--- src/rtl/alu_sequencer.sv ---
// alu_sequencer: handshake-driven ALU controller with optional Debug_Interface scan and held result.
module alu_sequencer #(
    parameter int ALU_LAT = 1,
    parameter bit SCAN_EN = 1'b1
) (
    input  logic       clk,
    input  logic       rst,
    input  logic       cmd_valid,
    output logic       cmd_ready,
    input  logic [2:0] cmd_op,
    input  logic [3:0] cmd_a,
    input  logic [3:0] cmd_b,
    output logic [3:0] Ain,
    output logic [3:0] Bin,
    output logic [2:0] ALUop,
    input  logic [3:0] ALUout,
    output logic [1:0] dsel,
    input  logic [7:0] dout,
    output logic       dbg_valid,
    output logic [1:0] dbg_sel,
    output logic [7:0] dbg_data,
    output logic       res_valid,
    input  logic       res_ready,
    output logic [3:0] res_data,
    output logic       busy
);
    typedef enum logic [1:0] {IDLE, WAIT, SCAN, RESP} state_t;
    localparam logic [3:0] LAT_M1 = 4'(ALU_LAT - 1);
    state_t     state, state_n;
    logic [3:0] cnt, cnt_n, ain_n, bin_n, res_data_n;
    logic [2:0] aluop_n;
    logic [1:0] dsel_n, dbg_sel_n;
    logic [7:0] dbg_data_n;
    logic       dbg_valid_n, res_valid_n;
    assign cmd_ready = (state == IDLE) && !rst;
    assign busy      = (state != IDLE);
    always_comb begin
        state_n     = state;
        cnt_n       = cnt;
        ain_n       = Ain;
        bin_n       = Bin;
        aluop_n     = ALUop;
        dsel_n      = dsel;
        dbg_sel_n   = dbg_sel;
        dbg_data_n  = dbg_data;
        dbg_valid_n = 1'b0;
        res_valid_n = res_valid;
        res_data_n  = res_data;
        case (state)
            IDLE: if (cmd_valid) begin
                ain_n   = cmd_a;
                bin_n   = cmd_b;
                aluop_n = cmd_op;
                cnt_n   = LAT_M1;
                state_n = WAIT;
            end
            WAIT: if (cnt == 4'd0) begin
                res_data_n  = ALUout;
                dsel_n      = 2'd0;
                state_n     = SCAN_EN ? SCAN : RESP;
                res_valid_n = !SCAN_EN;
            end else begin
                cnt_n = cnt - 4'd1;
            end
            SCAN: begin
                dbg_data_n  = dout;
                dbg_sel_n   = dsel;
                dbg_valid_n = 1'b1;
                dsel_n      = dsel + 2'd1;
                res_valid_n = (dsel == 2'd3);
                state_n     = (dsel == 2'd3) ? RESP : SCAN;
            end
            RESP: if (res_ready) begin
                res_valid_n = 1'b0;
                state_n     = IDLE;
            end
            default: state_n = IDLE;
        endcase
    end
    always_ff @(posedge clk) begin
        if (rst) begin
            state     <= IDLE;
            cnt       <= '0;
            Ain       <= '0;
            Bin       <= '0;
            ALUop     <= '0;
            dsel      <= '0;
            dbg_valid <= 1'b0;
            dbg_sel   <= '0;
            dbg_data  <= '0;
            res_valid <= 1'b0;
            res_data  <= '0;
        end else begin
            state     <= state_n;
            cnt       <= cnt_n;
            Ain       <= ain_n;
            Bin       <= bin_n;
            ALUop     <= aluop_n;
            dsel      <= dsel_n;
            dbg_valid <= dbg_valid_n;
            dbg_sel   <= dbg_sel_n;
            dbg_data  <= dbg_data_n;
            res_valid <= res_valid_n;
            res_data  <= res_data_n;
        end
    end
endmodule

--- config.mk ---
export PLATFORM = asap7
export DESIGN_NAME = alu_sequencer
export DESIGN_NICKNAME = d
export VERILOG_FILES = /design/src/rtl/alu_sequencer.sv
export SDC_FILE = /design/constraint.sdc
export NUM_CORES = 1
export LEC_CHECK = 0
export ABC_AREA = 1
export BUFFER_PORTS_ARGS = -buffer_cell BUFx2_ASAP7_75t_R
export CELL_PAD_IN_SITES_DETAIL_PLACEMENT = 0
export CELL_PAD_IN_SITES_GLOBAL_PLACEMENT = 2
export CORE_UTILIZATION = 36
export CORNER = WC
export CTS_BUF_LIST = BUFx8_ASAP7_75t_R
export CTS_CLUSTER_SIZE = 25
export DETAILED_ROUTE_END_ITERATION = 6
export GPL_ROUTABILITY_DRIVEN = 0
export PLACE_DENSITY_LB_ADDON = 0.1
export SYNTH_ARGS = -nofsm -noshare
export SYNTH_HDL_FRONTEND = slang
export SYNTH_SLANG_ARGS = --single-unit
--- constraint.sdc ---
# times in ps, capacitances in fF
create_clock -name clk -period 825 [get_ports clk]
set_input_delay 123.75 -clock clk [delete_from_list [all_inputs] [get_ports clk]]
set_output_delay 123.75 -clock clk [all_outputs]
set_load 5 [all_outputs]
==> results of run 1 <==
[cells in the final DEF (no fill, tap or decap), drive strengths merged]
cell	Yosys	routed
OA211	1	1
OA21	18	18
AND2	3	3
NAND3	9	9
OAI21	19	19
NOR2	6	6
INV	42	45
DFFHQN	35	35
AO21	4	4
NAND2	10	10
AND3	4	4
AOI21	28	28
OR3	1	1
BUF	9	62
[cell type report]
cell class | instances | area [µm²]
inverters | 42 | 2.04
multi-input cells | 103 | 11.8
clock inverters | 3 | 0.190
well taps | 60 | 1.75
fillers | 393 | 36.4
clock buffers | 5 | 0.875
repair buffers | 57 | 4.16
flip-flops and latches | 35 | 10.2
[stage by stage]
step,worst slack [ps],hold slack [ps]
after global placement,285,78.0
after detailed placement,285,78.2
after floorplan,414,75.6
after CTS,285,79.5
after global routing,270,81.4
final,287,78.3
[registers in the layout, indices dropped and copies added (netlist names)]
name and count:
ALUop 3, Ain 4, Bin 4, cnt 4
dbg_data 8, dbg_sel 2, dbg_valid 1, dsel 2
res_data 4, res_valid 1, state 2
[cell families (layout without fill, tap and decap cells)]
kind of cell,Yosys count,after routing,share of synthesized area (%)
AO/OA/AOI/OAI,70,70,30.9
buffers and inverters,51,107,12.8
flip-flops,35,35,40.5
AND/OR/NAND/NOR,33,33,15.8
[power groups by stage]
stage               clock network (W)  registers, W  logic [W]
finish                      0.0000309     0.0000595  0.0000610
global route                0.0000333     0.0000600  0.0000644
CTS                         0.0000316     0.0000596  0.0000619
detailed placement                  0     0.0000610  0.0000618
global placement                    0     0.0000609  0.0000618
floorplan                           0     0.0000582  0.0000553
[cells in the mapped netlist]
| cell type | number |
|---|---|
| OA211x2 | 1 |
| BUFx2 | 3 |
| AND3x2 | 1 |
| AOI21x1 | 28 |
| DFFHQNx1 | 35 |
| NAND2x1 | 8 |
| NOR2x2 | 3 |
| OA21x2 | 18 |
| BUFx6f | 2 |
| AO21x1 | 4 |
| AND3x1 | 3 |
| NAND3x1 | 8 |
| INVx2 | 2 |
| INVx1 | 38 |
| NAND3x2 | 1 |
| INVx5 | 1 |
| AND2x2 | 3 |
| NAND2x2 | 2 |
| OAI21x1 | 19 |
| BUFx3 | 2 |
| OR3x1 | 1 |
| BUFx12f | 2 |
| INVx8 | 1 |
| NOR2x1 | 3 |
[worst register-to-register path, stage delays in order (launching register included)]
cell      delay (ps)
DFFHQNx1         150
NAND3x2          157
INVx1             70
OAI21x1           35
AOI21x1           21
[worst paths after layout]
path                             endpoint  slack (ps)  cells past startpoint
worst max register to register     cnt[1]         384                      4
worst min register to register   ALUop[2]          78                      1
worst max-delay path            cmd_ready         287                      4
worst min-delay path             ALUop[2]          78                      1
[routing by layer]
layer  track usage, %  vias to the layer above
M7                  0                        -
M6                  0                        0
M5               3.21                        0
M4               2.49                       41
M3               9.79                       76
M2               11.3                      850
M1                  -                      709
==> flow_summary.json, run 1 <==
{
  "cts_root_buf": "BUFx8",
  "post-cts-setup-buffer-count": 0,
  "hold_start": "ALUop[2]",
  "critPathMaxFanout": 25,
  "max_freq_mhz": 1860,
  "die_height_um": 10.4,
  "post-place-cells": 297,
  "clock_skew_ps": 2.44,
  "core_area_um2": 67.4,
  "syn-instance-count": 189,
  "worst-path-buf-inv": 3,
  "crit_family": "buffers and inverters",
  "maxUsedRoutingLayer": "M5",
  "synthTopCellsByArea": "DFFHQNx1, AOI21x1, OAI21x1",
  "dp_hpwl_um": 335,
  "wl_um": 436,
  "layout-drive-gt1-share_pct": 40.0,
  "syn_area_um2": 25.2,
  "first_pass_iters": 2,
  "combPwrFrac_pct": 40.3,
  "swShare_pct": 39.0,
  "critPathArrivalTime_ps": 415,
  "layout_min_cycle_time_ps": 538,
  "p_leak_nw": 376,
  "ys_seq_elements": 35,
  "clockBufferDepth": 2,
  "finalHoldViolations": 0,
  "regToRegStartpoint": "state[1]",
  "cts_resized": 0,
  "pwr-share-clk_pct": 20.4,
  "die_area_um2": 107,
  "criticalPathCategory": "input pin to output port",
  "max_cap_violations": 0,
  "setup_violations": 0,
  "ys_warn_count": 1,
  "cp-start-kind": "input pin",
  "internal_power_w": 0.0000920,
  "fin_area_um2": 31.0,
  "pin_count": 58,
  "area_delta_synth_final_pct": 22.9,
  "cp_cell_sequence": "BUFx2, INVx2, AND3x1, BUFx2",
  "clock-sinks": 35,
  "power_w": 0.000151,
  "grt_pass1_vias": 1798,
  "start_util_pct": 37.4,
  "rsz0062_at_grt": "false",
  "clock_latency_ps": 66,
  "hp-class": "flop to flop",
  "maxSlewViolCount": 0,
  "synth_area_per_cell_um2": 0.133,
  "numCtsBuffers": 5,
  "slowest_stage": "INVx2",
  "placed_cell_area_um2": 29.9,
  "routed-wl-m4_um": 30,
  "seq_area_frac_synth_pct": 40.5,
  "fin_cells": 305,
  "final_util_pct": 46.0,
  "powerDensity_nw_per_um2": 4890,
  "period_share_pct": 65.2,
  "yosysTopAreaCellShare_pct": 40.5,
  "final_nets": 271,
  "endpoint_kind": "output port",
  "path_clk_slew_ps": 22,
  "io_buffers": 57,
  "seqPwrFrac_pct": 39.3,
  "crit_start": "rst",
  "track_usage_pct": 5.42,
  "grt-ovfl-total": 0,
  "wl_m2_um": 178,
  "tightest_slew_ps": 247,
  "die_w_um": 10.4,
  "ant_nets": 0,
  "diodes": 0,
  "crit_top_cell": "BUFx2",
  "synth_top_area_cell": "DFFHQNx1",
  "peakVddDrop_v": 0.00136,
  "drt_iter0_markers": 25,
  "vias_per_cell": 5.50,
  "placement_rows": 30,
  "critPathRequiredTime_ps": 701,
  "status": "complete, no violations",
  "syn-num-nets": 216,
  "cts_hold_buf": 0,
  "grt_pass1_wl_um": 755,
  "num_vias": 1676,
  "wire_per_inst_um": 1.43,
  "route.detailed.drc": 0,
  "cpPeakStageDelay_ps": 115,
  "netSwitchingPower_w": 0.0000590,
  "cts_tree": "built",
  "fin_tns_setup_ps": 0,
  "max-slew-margin-rel_pct": 22.9,
  "ys_types": 24,
  "h-tree-depth": 2,
  "grt_max_degree": 29,
  "dr_wl_m3_um": 193
}
No activity file was read; power rests on OpenSTA's default activity.
==> run 2, diff against run 1 <==
Settings changed: CORE_UTILIZATION 36 to 34.
Clock period 825 ps to 510 ps, I/O delays scaled along.
==> run 2 against run 1 <==
  * Flip-flop and latch count unchanged
  * Clock skew up 0.32 ps
  * Combinational power up 62%
  * Routed wire length up 3.4%
  * Non-clock buffer count up 3
  * Critical endpoint is now busy
==> flow_summary.json, run 2 (synthesis gave the netlist of run 1 again) <==
{
  "status": "complete, no violations",
  "final_util_pct": 43.8,
  "combPwrFrac_pct": 40.7,
  "critPathRequiredTime_ps": 434,
  "clock-sinks": 35,
  "powerDensity_nw_per_um2": 7790,
  "cp-start-kind": "flop",
  "grt_pass1_wl_um": 746,
  "endpoint_kind": "output port",
  "placement_rows": 31,
  "hp-class": "input pin to flop",
  "maxSlewViolCount": 0,
  "final_cell_mix": "BUFx2, INVx1, DFFHQNx1",
  "max_freq_mhz": 2350,
  "num_vias": 1709,
  "regMostFlops": "dbg_data",
  "period_share_pct": 83.5,
  "worst-path-buf-inv": 2,
  "seqPwrFrac_pct": 39.4,
  "max_cap_violations": 0,
  "layout_min_cycle_time_ps": 426,
  "regArea_um2": 10.2,
  "grt_max_degree": 27,
  "numCtsBuffers": 5,
  "clock_latency_ps": 66,
  "die_area_um2": 113,
  "criticalPathCategory": "flop to output port",
  "cts_tree": "built",
  "diodes": 0,
  "path_clk_slew_ps": 22,
  "multi_input_area_um2": 11.8,
  "critPathMaxFanout": 7,
  "cts_resized": 0,
  "pin_count": 58,
  "drt_iter0_markers": 26,
  "finalHoldViolations": 0,
  "cts_root_buf": "BUFx8",
  "cpPeakStageDelay_ps": 158,
  "route.detailed.drc": 0,
  "clock_skew_ps": 2.76,
  "grt_pass1_vias": 1703,
  "ant_nets": 0,
  "p_leak_nw": 380,
  "area_delta_synth_final_pct": 24.1,
  "first_pass_iters": 2,
  "grt-ovfl-total": 0,
  "critPathArrivalTime_ps": 349,
  "nFillCells": 414,
  "tightest_slew_ps": 191,
  "fin_tns_setup_ps": 0,
  "clockBufferDepth": 2,
  "dp_hpwl_um": 350,
  "setup_violations": 0,
  "wl_um": 451,
  "max-slew-margin-rel_pct": 40.2,
  "internal_power_w": 0.000149,
  "layout-drive-gt1-share_pct": 40.3,
  "netSwitchingPower_w": 0.0000948,
  "vias_per_cell": 5.51,
  "regToRegStartpoint": "state[1]",
  "final_common_cell": "BUFx2",
  "start_util_pct": 35.3,
  "wire_per_inst_um": 1.45,
  "reg2reg_slack_ps": 114,
  "slowest_stage": "DFFHQNx1",
  "die_w_um": 10.6,
  "core_area_um2": 71.4,
  "largest_reg_flops": 8,
  "cts_hold_buf": 0,
  "h-tree-depth": 2,
  "swShare_pct": 38.9,
  "hold_start": "cmd_op[0]",
  "post-cts-setup-buffer-count": 0,
  "peakVddDrop_v": 0.00158,
  "pwr-share-clk_pct": 19.9,
  "final_nets": 274,
  "die_height_um": 10.6,
  "rsz0062_at_grt": "false",
  "crit_start": "state[1]",
  "crit_family": "flip-flops",
  "io_buffers": 57,
  "track_usage_pct": 5.22,
  "cp_cell_sequence": "AND2x2, INVx2, BUFx2"
}
run 2: cell types whose count changed in the layout (fill, tap and decap cells not counted), sizes merged:
| cell | change |
|---|---|
| BUF | +3 |
run 2: tightest hold or removal path: cells and delay by family:
| family | cells | cell delay, ps |
|---|---|---|
| compound gates | 2 | 29 |
| buf+inv | 1 | 24 |
run 2: worst paths after layout:
| kind | to | cells after the start |
|---|---|---|
| worst max-delay path | busy | 3 |
| worst min-delay path | ALUop[0] | 3 |
| worst max register to register | dbg_sel[1] | 4 |
| worst min register to register | ALUop[1] | 1 |
run 2: power by group through the flow:
| stage | sequential [W] | combinational (W) | clock [W] |
|---|---|---|---|
| final | 0.0000961 | 0.0000991 | 0.0000485 |
| after global routing | 0.0000970 | 0.000104 | 0.0000516 |
| after CTS | 0.0000962 | 0.000101 | 0.0000498 |
| after detailed placement | 0.0000984 | 0.000100 | 0 |
| after global placement | 0.0000984 | 0.000101 | 0 |
| after floorplan | 0.0000941 | 0.0000893 | 0 |
run 2: area by class of cell:
cell class              count  area share [%]
inverters                  42            6.53
flip-flops and latches     35            32.6
multi-input cells         103            37.6
well taps                  62            5.78
clock buffers               5            2.80
clock inverters             3           0.466
repair buffers             60            14.2
run 2: through the flow:
stage / hold slack, ps / instances / total power (W) / worst slack (ps) / area, µm²
global placement: 77.9 / 302 / 0.000199 / 111 / 30.3
finish: 43.1 / 310 / 0.000244 / 84.2 / 31.3
global route: 42.7 / 310 / 0.000253 / 75.8 / 31.3
detailed placement: 78.4 / 302 / 0.000199 / 108 / 30.3
CTS: 42.1 / 310 / 0.000247 / 82.1 / 31.3
floorplan: 75.6 / 189 / 0.000183 / 194 / 25.2
run 2: per-layer routing:
layer / global-route usage [%] / vias to the layer above / wire length [µm]
M1: - / 715 / -
M2: 10.8 / 875 / 177
M3: 9.51 / 79 / 201
M4: 2.58 / 40 / 37
M5: 2.98 / 0 / 34
M6: 0 / 0 / 0
M7: 0 / - / 0
